### config.mk
export PLATFORM = asap7
export DESIGN_NAME = updn_counter_param
export DESIGN_NICKNAME = d
export VERILOG_FILES = /design/src/rtl/updn_cnt_pkg.sv /design/src/rtl/updn_cnt_next.sv /design/src/rtl/updn_counter_param.sv
export SDC_FILE = /design/constraint.sdc
export NUM_CORES = 1
export LEC_CHECK = 0
export BUFFER_PORTS_ARGS = -buffer_cell BUFx4_ASAP7_75t_R
export CORE_AREA = 1 1 5.1 5.3
export CORNER = BC
export DETAILED_ROUTE_END_ITERATION = 8
export DIE_AREA = 0 0 6.1 6.3
export HOLD_SLACK_MARGIN = 5.0
export PLACE_DENSITY = 0.61
export SYNTH_ARGS = -nofsm -noshare
export SYNTH_HDL_FRONTEND = slang
export SYNTH_HIERARCHICAL = 1
export SYNTH_MINIMUM_KEEP_SIZE = 0
export SYNTH_SLANG_ARGS = --single-unit
### constraint.sdc
# times in ps, capacitances in fF
create_clock -name clk -period 140 [get_ports clk]
set_input_delay 28 -clock clk [delete_from_list [all_inputs] [get_ports clk]]
set_output_delay 28 -clock clk [all_outputs]
set_load 1 [all_outputs]
### src/rtl/updn_cnt_pkg.sv
// Shared constants and helpers for the parametrised up/down counter.
// The optional saturation mode is selected with UPDN_CNT_SAT_EN.
package updn_cnt_pkg;

  localparam logic CTRL_UP = 1'b1;
  localparam logic CTRL_DN = 1'b0;

  // Loads above the modulus are pinned to the top of the range.
  function automatic int unsigned clamp_load(input int unsigned load_val,
                                             input int unsigned max_val);
    return (load_val > max_val) ? max_val : load_val;
  endfunction

endpackage

### src/rtl/updn_cnt_next.sv
// Combinational next-count and wrap/limit calculation for updn_counter_param.
// UPDN_CNT_SAT_EN defined: hold at the limits instead of wrapping.
module updn_cnt_next
  import updn_cnt_pkg::*;
#(
  parameter int          WIDTH   = 3,
  parameter int unsigned MAX_VAL = 2**WIDTH - 1
) (
  input  logic [WIDTH-1:0] count,
  input  logic             ctrl,
  input  logic             en,
  input  logic             load,
  input  logic [WIDTH-1:0] load_val,
  output logic [WIDTH-1:0] nxt,
  output logic             nxt_wrap
);

  localparam logic [WIDTH-1:0] MAX_C = WIDTH'(MAX_VAL);

  logic [WIDTH-1:0] lim_up;
  logic [WIDTH-1:0] lim_dn;

`ifdef UPDN_CNT_SAT_EN
  assign lim_up = MAX_C;
  assign lim_dn = '0;
`else
  assign lim_up = '0;
  assign lim_dn = MAX_C;
`endif

  always_comb begin
    nxt      = count;
    nxt_wrap = 1'b0;
    if (load) begin
      nxt = WIDTH'(clamp_load(32'(load_val), MAX_VAL));
    end else if (en) begin
      case (ctrl)
        CTRL_UP: begin
          // Compare against MAX_VAL, not the all-ones value, so odd moduli never overrun.
          if (count < MAX_C) begin
            nxt = count + WIDTH'(1);
          end else begin
            nxt      = lim_up;
            nxt_wrap = 1'b1;
          end
        end
        CTRL_DN: begin
          if (count != '0) begin
            nxt = count - WIDTH'(1);
          end else begin
            nxt      = lim_dn;
            nxt_wrap = 1'b1;
          end
        end
        default: nxt = count;
      endcase
    end
  end

endmodule

### src/rtl/updn_counter_param.sv
// Parametrised synchronous up/down counter with load, enable and terminal flags.
// Build with UPDN_CNT_SAT_EN defined to saturate at 0/MAX_VAL instead of wrapping.
module updn_counter_param
  import updn_cnt_pkg::*;
#(
  parameter int          WIDTH   = 3,
  parameter int unsigned MAX_VAL = 2**WIDTH - 1,
  parameter int unsigned RST_VAL = 0
) (
  input  logic             clk,
  input  logic             rst,
  input  logic             en,
  input  logic             ctrl,
  input  logic             load,
  input  logic [WIDTH-1:0] load_val,
  output logic [WIDTH-1:0] count,
  output logic             wrap,
  output logic             at_max,
  output logic             at_zero
);

  localparam logic [WIDTH-1:0] MAX_C = WIDTH'(MAX_VAL);
  localparam logic [WIDTH-1:0] RST_C = WIDTH'(RST_VAL);

  logic [WIDTH-1:0] count_q, count_d;
  logic             wrap_q,  wrap_d;

  updn_cnt_next #(
    .WIDTH   (WIDTH),
    .MAX_VAL (MAX_VAL)
  ) u_next (
    .count    (count_q),
    .ctrl     (ctrl),
    .en       (en),
    .load     (load),
    .load_val (load_val),
    .nxt      (count_d),
    .nxt_wrap (wrap_d)
  );

  always_ff @(posedge clk) begin
    if (!rst) begin
      count_q <= RST_C;
      wrap_q  <= 1'b0;
    end else begin
      count_q <= count_d;
      wrap_q  <= wrap_d;
    end
  end

  assign count   = count_q;
  assign wrap    = wrap_q;
  assign at_max  = (count_q == MAX_C);
  assign at_zero = (count_q == '0);

endmodule

==> summary.txt, run 1 <==
Outcome = finished, violations left
Failing checks = negative setup slack
F_max = 6770 MHz
Vias/cell = 4.09
GP Congestion = 0.457
WS Path Type = register to register
Netlist cell types = 18
DP Wirelength = 69 um
Worst Path Arrival = 169 ps
Cts bufs inserted = 3
Clock-pin slew on the worst setup and hold paths = 7 ps
Largest net degree at the start of global routing = 8
Clk Latency, worst-skew pair = 25 ps
Starting Density = 26.4%
Setup crit start kind = register
Final Max Slew Viols = 0
Vias in the first global route = 386
Die Wd = 6.10 um
DRC Markers = 0
Final number of hold-violating endpoints = 0
Overflow after GRT = 0
Leak = 4.65 nW
Critical-path top delay cell = DFFHQNx1
DR vias = 352
Syn nets = 44
Pwr Density = 20700 nW/um2
Hold-fix buffers, CTS = 0
Share of the synthesized area in the top cell type = 26.9%
Max-cap violations = 0
Register bit total from synthesis = 4
First-pass GRT wire length = 140 um
Htree depth = 1
Final min period = 148 ps
Setup violations, final = 3
Share of cells above drive strength 1 = 66.1%
Largest cells by area after synthesis = DFFHQNx1, AND2x2, NOR3x1
CTS tree = done
CP Cell Sequence = INVx2 -> AND3x4 -> OA211x2 -> AO221x2 -> AND2x2
Dpl cell area = 6.85 um2
Aggregate global-route resource usage = 3.08%
Clk root buf = BUFx2
Period utilization = 106%
Diode count = 0
Worst hold path type = input port to register
Die H = 6.30 um
Buffers & Inverters on Critical Path = 1
Port bufs = 13
Critical Path End Type = register
Cell type with the largest total area after synthesis = DFFHQNx1
Post-synthesis compound-gate area fraction = 17.2%
Drt pass-1 iters = 2
Core box area = 16.4 um2
# rows = 15
Seq/Total Area, Yosys = 26.9%
Final wirelength = 81 um
DRT iter0 DRCs = 7
CP delay by family, top = compound AO/OA/AOI/OAI gates
Simple-Gate Fraction of Synth Area = 37.7%
HP Start = rst
I/O pin total = 14
Least-Margin Pin Slew = 27.7 ps
FF-to-FF Start = count[0]
Area grow syn2layout = 67.4%
Post-Synthesis Cell Area = 4.33 um2
Final ANT Viol Nets = 0
Worst VDD drop = 0.00531 V
Routed len/inst = 0.942 um
Die area = 38.4 um2
Worst-case clock buffer depth = 2
Most frequent cells in the layout = BUFx4, AND2x2, INVx1, BUFx3, DFFHQNx1
Maximum net fanout on the critical path = 7
Critical Path RT = 161 ps
Worst Skew = 0.880 ps
Cells after synthesis = 36
Post-synthesis xor/xnor area fraction = 7.74%
RSZ-0062 raised after global routing = true
Max-slew headroom = 91.3%
Worst slack at placement = -21.6 ps
Largest family of logic cells by synthesized area = simple AND/OR/NAND/NOR gates
Fin util = 44.2%
Clock sinks = 4
Synth warnings = 33
Commonest non-fill, non-tap cell in the layout = BUFx4
Final worst setup slack = -7.73 ps
Crit path launch = count[0]
Mean area per synthesized cell = 0.120 um2
Cell area after layout = 7.25 um2
Area share of fa/ha/maj cells after synthesis = 0%
Nets = 66
Largest stage delay, worst path = 43 ps
-- cell type report --
type | instances | area [um2]
clock buffers | 3 | 0.219
multi-input cells | 24 | 2.81
inverters | 7 | 0.335
fillers | 90 | 9.16
well taps | 30 | 0.875
repair buffers | 18 | 1.84
flip-flops and latches | 4 | 1.17
-- repair_timing --
action | 4_1_cts | 5_1_grt
setup buffers | 1 | 0
resized for setup | 5 | 0
endpoints found under the setup margin | 7 | 8
pin swaps | 1 | 1
-- metrics by stage --
step,TNS (ps),power (mW),instances,hold slack [ps]
global route,-32.8,0.156,86,22.0
global placement,-63.7,0.103,82,49.9
floorplan,-35.4,0.0805,36,30.2
CTS,-16.5,0.151,86,23.0
finish,-16.7,0.150,86,23.1
detailed placement,-68.6,0.102,82,49.8
-- synthesized netlist by cell type, drive strengths merged --
cell type / number
AO21: 1
OR4: 1
INV: 7
NOR3: 2
AND4: 2
AND3: 2
XOR2: 1
OA211: 2
OAI21: 1
NAND2: 1
AO221: 2
DFFHQN: 4
XNOR2: 1
NOR2: 1
BUF: 1
AND2: 7
-- state kept, by name (all words and copies together), names as in the netlist --
signal	flops
count	3
wrap	1
-- layer usage --
layer	vias to the layer above	track usage [%]	share of wire [%]	wire, um
M2	168	5.31	37	30
M5	0	3.70	8.6	7
M4	6	1.95	12	10
M1	161	-	-	-
M7	-	0	0	0
M6	0	0	0	0
M3	17	4.64	40	32
-- worst paths after layout --
check / end / slack [ps] / depth (start not counted)
setup / recovery: count[2] / -8 / 5
hold / removal: wrap / 23 / 2
setup reg to reg: count[2] / -8 / 5
hold reg to reg: count[2] / 86 / 4
-- cell families after synthesis --
family / count (synthesis)
compound gates: 6
xor+xnor: 2
buf+inv: 8
flops: 4
simple gates: 16
-- power by group --
part           leakage [nW]  switching (mW)  internal, mW
combinational          3.88          0.0214        0.0343
sequential            0.648         0.00200        0.0470
clock                 0.130          0.0170        0.0282
(Power assumes the default switching activity.)
==> inputs of run 2 (changes only) <==
SETUP_SLACK_MARGIN = 50.0   (was default)
==> run 2 against run 1 <==
  * The flow still finishes with violations (negative setup slack)
  * Hold slack improved by 0.30 ps
  * Die area unchanged
  * Critical path depth unchanged
  * Wire length increased by 8.6%
  * Clock skew decreased by 0.13 ps
  * Sequential share of layout area decreased by 1.1 points
  * Critical endpoint unchanged
==> summary.txt, run 2 (synthesis results as in run 1) <==
Port bufs = 13 (unchanged)
Worst hold path type = input port to register
P_sw = 42.9 uW (+5.9%)
Max Used Layer = M5
Critical Path RT = 161 ps (about the same)
Worst-case clock buffer depth = 2 (unchanged)
Final wirelength = 88 um (+8.6%)
Most frequent cells in the layout = AND2x2, BUFx4, BUFx3
Failing checks = negative setup slack
Outcome = finished, violations left
Final number of hold-violating endpoints = 0 (unchanged)
Largest net degree at the start of global routing = 7 (-1)
Dpl cell area = 6.85 um2 (unchanged)
Worst Path Arrival = 164 ps (-5 ps)
CTS tree = done
I/O pin total = 14 (unchanged)
Aggregate global-route resource usage = 3.31% (+0.23 points)
Critical Path End Type = register
Pwr Density = 20400 nW/um2 (-1.3%)
Internal power = 115 uW (+5.5%)
Core box area = 16.4 um2 (unchanged)
DRT iter0 DRCs = 4 (-3)
DRC Markers = 0 (unchanged)
Fill cells = 96 (+6.7%)
RSZ-0062 raised after global routing = true
Nets = 68 (+3.0%)
Least-Margin Pin Slew = 26.1 ps (-1.68 ps)
Clk Latency, worst-skew pair = 25 ps (about the same)
Final worst setup slack = -3.31 ps (+4.42 ps)
Die area = 38.4 um2 (unchanged)
Setup violations, final = 3 (unchanged)
Area grow syn2layout = 79.1%
Share of cells above drive strength 1 = 69.0% (+2.9 points)
Clock group share of total power = 28.6% (-1.5 points)
Final min period = 143 ps (-4.42 ps)
DP Wirelength = 71.2 um (+3.2%)
Leak = 5.26 nW (+13%)
Starting Density = 26.4% (unchanged)
Diode count = 0 (unchanged)
Sw Share = 27.1% (+0.084 points)
Htree depth = 1 (unchanged)
Drt pass-1 iters = 2 (unchanged)
Worst VDD drop = 0.00531 V (about the same)
Overflow after GRT = 0 (unchanged)
Setup crit start kind = register
Fin util = 47.3% (+3.1 points)
Die H = 6.30 um (unchanged)
Routed M4 length = 11 um (+10%)
Worst Skew = 0.755 ps (-0.125 ps)
Clock sinks = 4 (unchanged)
Vias in the first global route = 395 (+2.3%)
Clock-pin slew on the worst setup and hold paths = 7 ps (about the same)
Period utilization = 102% (-3.2 points)
Sequential share of power = 30.8% (-1.9 points)
Max-slew headroom = 91.9% (+0.53 points)
Clk root buf = BUFx2
Max-cap violations = 0 (unchanged)
Maximum net fanout on the critical path = 6 (-1)
Final Max Slew Viols = 0 (unchanged)
Combinational Power Share = 40.6% (+3.4 points)
M2 wire length = 33 um (+10%)
Vias/cell = 4.42 (+8.0%)
Cts bufs inserted = 3 (unchanged)
Hold-fix buffers, CTS = 0 (unchanged)
GP Congestion = 0.458 (about the same)
M3 wire length = 38 um (+19%)
WS Path Type = register to register
Routed len/inst = 1.00 um (+6.2%)
DR vias = 389 (+11%)
First-pass GRT wire length = 152 um (+8.6%)
Largest register FFs = 3 (unchanged)
Final ANT Viol Nets = 0 (unchanged)
F_max = 6980 MHz (+3.1%)
Cell area after layout = 7.76 um2 (+7.0%)
Worst slack at placement = -22.0 ps (-0.428 ps)
Die Wd = 6.10 um (unchanged)
# rows = 15 (unchanged)
[run 2: cell count changes in the layout (fill, tap and decap cells not counted)]
cell,change
BUFx6f,+4
INVx4,+1
INVx1,-1
AND3x2,-1
AND3x4,+1
BUFx4,-3
BUFx3,+1
[run 2: through the flow]
step	total power, mW	setup TNS [ps]	hold WS [ps]	std cells
6_report	0.158	-7.33	23.4	88
5_1_grt	0.164	-26.2	23.0	88
3_5_place_dp	0.103	-71.1	49.9	82
3_3_place_gp	0.103	-67.1	49.8	82
4_1_cts	0.154	-35.3	23.3	86
2_1_floorplan	0.0805	-35.4	30.2	36
[run 2: worst paths after layout]
check / from / endpoint / slack (ps) / depth (start not counted)
setup / recovery: count[0] / count[2] / -3 / 5
hold / removal: rst / count[1] / 23 / 2
setup reg to reg: count[0] / count[2] / -3 / 5
hold reg to reg: count[0] / count[1] / 86 / 5
[run 2: final cells by class]
type | count | area (um2) | area share, %
clock buffer | 3 | 0.219 | 2.82
multi-input combinational | 24 | 2.92 | 37.6
sequential | 4 | 1.17 | 15.0
tap | 30 | 0.875 | 11.3
inverter | 7 | 0.379 | 4.89
timing repair buffer | 20 | 2.20 | 28.4
[run 2: power groups by stage]
stage,logic [mW],registers (mW),clock network [mW]
3_5_place_dp,0.0529,0.0498,0
5_1_grt,0.0668,0.0489,0.0481
2_1_floorplan,0.0300,0.0504,0
6_report,0.0643,0.0487,0.0452
4_1_cts,0.0592,0.0494,0.0456
3_3_place_gp,0.0527,0.0498,0
[run 2: worst max-delay path, stage by stage, from the launching register on]
cell and delay, ps:
DFFHQNx1 41, INVx2 16, AND3x4 22, OA211x2 21, AO221x2 25, AND2x2 14
[run 2: layer usage]
layer  global-route usage, %  up-vias
M6                         0        0
M5                      2.72        0
M3                      5.78       26
M2                      5.73      196
M7                         0        -
M1                         -      164
M4                      2.29        3
[run 2: timing repair]
item	4_1_cts	5_1_grt
endpoints found under the setup margin	10	10
gates resized for setup	13	3
setup buffers	1	2
pin swaps	2	4
==> inputs of run 3 (changes only) <==
PLACE_DENSITY = 0.59   (was 0.61)
clock period = 163 ps   (was 140 ps; I/O delays follow)
==> run 3 against run 2 <==
  * The run now ends clean
  * Clock skew fell by 0.092 ps
  * Clock-buffer cell count did not move
  * Worst setup slack improved by 20 ps
  * Register-to-register slack improved by 20 ps
  * Critical path type is now register to primary output
  * Combinational power fell by 22%
  * Flip-flop and latch count did not move
  * Largest cell class unchanged
  * Non-clock buffer count fell by 3
==> summary.txt, run 3 (synthesis results as in run 1) <==
Largest register FFs = 3 (unchanged)
Worst hold path type = input port to register
Worst-case clock buffer depth = 2 (unchanged)
Vias/cell = 4.39 (-0.73%)
Final wirelength = 87 um (-1.1%)
Routed len/inst = 1.02 um (+2.4%)
Share of cells above drive strength 1 = 67.3% (-1.7 points)
RSZ-0062 raised after global routing = true
Routed M4 length = 14 um (+27%)
Hold WS = 28.0 ps (+4.58 ps)
Critical Path RT = 130 ps (-30 ps)
GP Congestion = 0.458 (about the same)
Most frequent cells in the layout = AND2x2, BUFx4
I/O pin total = 14 (unchanged)
Die H = 6.30 um (unchanged)
Overflow after GRT = 0 (unchanged)
DRC Markers = 0 (unchanged)
Final min period = 146 ps
M2 wire length = 30 um (-9.1%)
Die Wd = 6.10 um (unchanged)
Largest net degree at the start of global routing = 8 (+1)
Maximum net fanout on the critical path = 2 (-4)
WS Path Type = register to primary output
Die area = 38.4 um2 (unchanged)
Worst slack at placement = 8.61 ps (+30.6 ps)
Clock-pin slew on the worst setup and hold paths = 7 ps (about the same)
Setup crit start kind = register
Vias in the first global route = 380 (-3.8%)
F_max = 6840 MHz
Starting Density = 26.4% (unchanged)
# rows = 15 (unchanged)
DR vias = 373 (-4.1%)
Cts bufs inserted = 3 (unchanged)
Setup violations, final = 0 (-3)
Largest stage delay, worst path = 40 ps (about the same)
CP Cell Sequence = BUFx3 -> AND3x4 -> BUFx6f
Final ANT Viol Nets = 0 (unchanged)
Aggregate global-route resource usage = 3.23% (-0.077 points)
Drt pass-1 iters = 1 (-1)
Critical Path End Type = primary output
First-pass GRT wire length = 149 um (-2.0%)
Fill cells = 87 (-9.4%)
Fin util = 45.2% (-2.1 points)
DRT iter0 DRCs = 0 (-4)
Worst VDD drop = 0.00335 V (-37%)
Critical-path top delay cell = DFFHQNx1
Period utilization = 89.7%
Worst Skew = 0.663 ps (-0.0917 ps)
Final Max Slew Viols = 0 (unchanged)
Leak = 4.87 nW (-7.5%)
Hold-fix buffers, CTS = 0 (unchanged)
Clk Latency, worst-skew pair = 25 ps (about the same)
Total power = 131 uW (-17%)
Core box area = 16.4 um2 (unchanged)
Buffers & Inverters on Critical Path = 2 (+1)
Least-Margin Pin Slew = 32.4 ps (+6.38 ps)
CTS tree = done
Nets = 65 (-4.4%)
Final worst setup slack = 16.7 ps (+20.0 ps)
Htree depth = 1 (unchanged)
DP Wirelength = 74.1 um (+4.1%)
Clock sinks = 4 (unchanged)
Max-slew headroom = 89.9% (-2.0 points)
Pwr Density = 17700 nW/um2 (-13%)
Setup TNS = 0 ps (+7.33 ps)
Final number of hold-violating endpoints = 0 (unchanged)
Worst Path Arrival = 114 ps (-50 ps)
Port bufs = 13 (unchanged)
Area grow syn2layout = 71.1%
M3 wire length = 37 um (-2.6%)
CP delay by family, top = flip-flops
Diode count = 0 (unchanged)
Clk root buf = BUFx2
Outcome = complete, no violations
Max-cap violations = 0 (unchanged)
-- run 3: timing repair --
action | CTS | global route
endpoints found under the setup margin | 10 | 10
gates resized for setup | 8 | 5
pin swaps | 0 | 1
hold endpoints to repair | 0 | 0
setup buffers | 0 | 1
-- run 3: final cells by class --
type	instances	area (um2)	share of cell area, %
multi-input cells	24	2.92	39.4
repair buffers	17	1.88	25.4
flip-flops and latches	4	1.17	15.7
well taps	30	0.875	11.8
inverters	7	0.350	4.72
clock buffers	3	0.219	2.95
-- run 3: worst paths after layout --
kind | from | endpoint | slack [ps] | cells after the start
setup / recovery | count[0] | at_zero | 17 | 3
hold / removal | rst | count[1] | 28 | 2
hold reg to reg | count[0] | count[1] | 88 | 5
setup reg to reg | count[0] | count[2] | 17 | 5
-- run 3: power breakdown --
group / internal (mW) / switching [mW] / total [mW] / leakage (nW)
logic: 0.0313 / 0.0190 / 0.0503 / 4.09
registers: 0.0403 / 0.00210 / 0.0424 / 0.648
clock network: 0.0242 / 0.0141 / 0.0382 / 0.130
total: 0.0958 / 0.0352 / 0.131 / 4.87
-- run 3: layer usage --
metal | up-vias | track usage (%) | part of all wire [%]
M7 | - | 0 | 0
M6 | 0 | 0 | 0
M5 | 0 | 2.29 | 5.7
M4 | 8 | 3.10 | 16
M3 | 21 | 5.45 | 43
M2 | 185 | 5.42 | 34
M1 | 159 | - | -
-- run 3: through the flow --
stage                     std cells  cell area, um2
after global routing             85            7.41
after floorplan                  36            4.45
final                            85            7.41
after global placement           81            6.77
after detailed placement         81            6.77
after CTS                        84            7.13
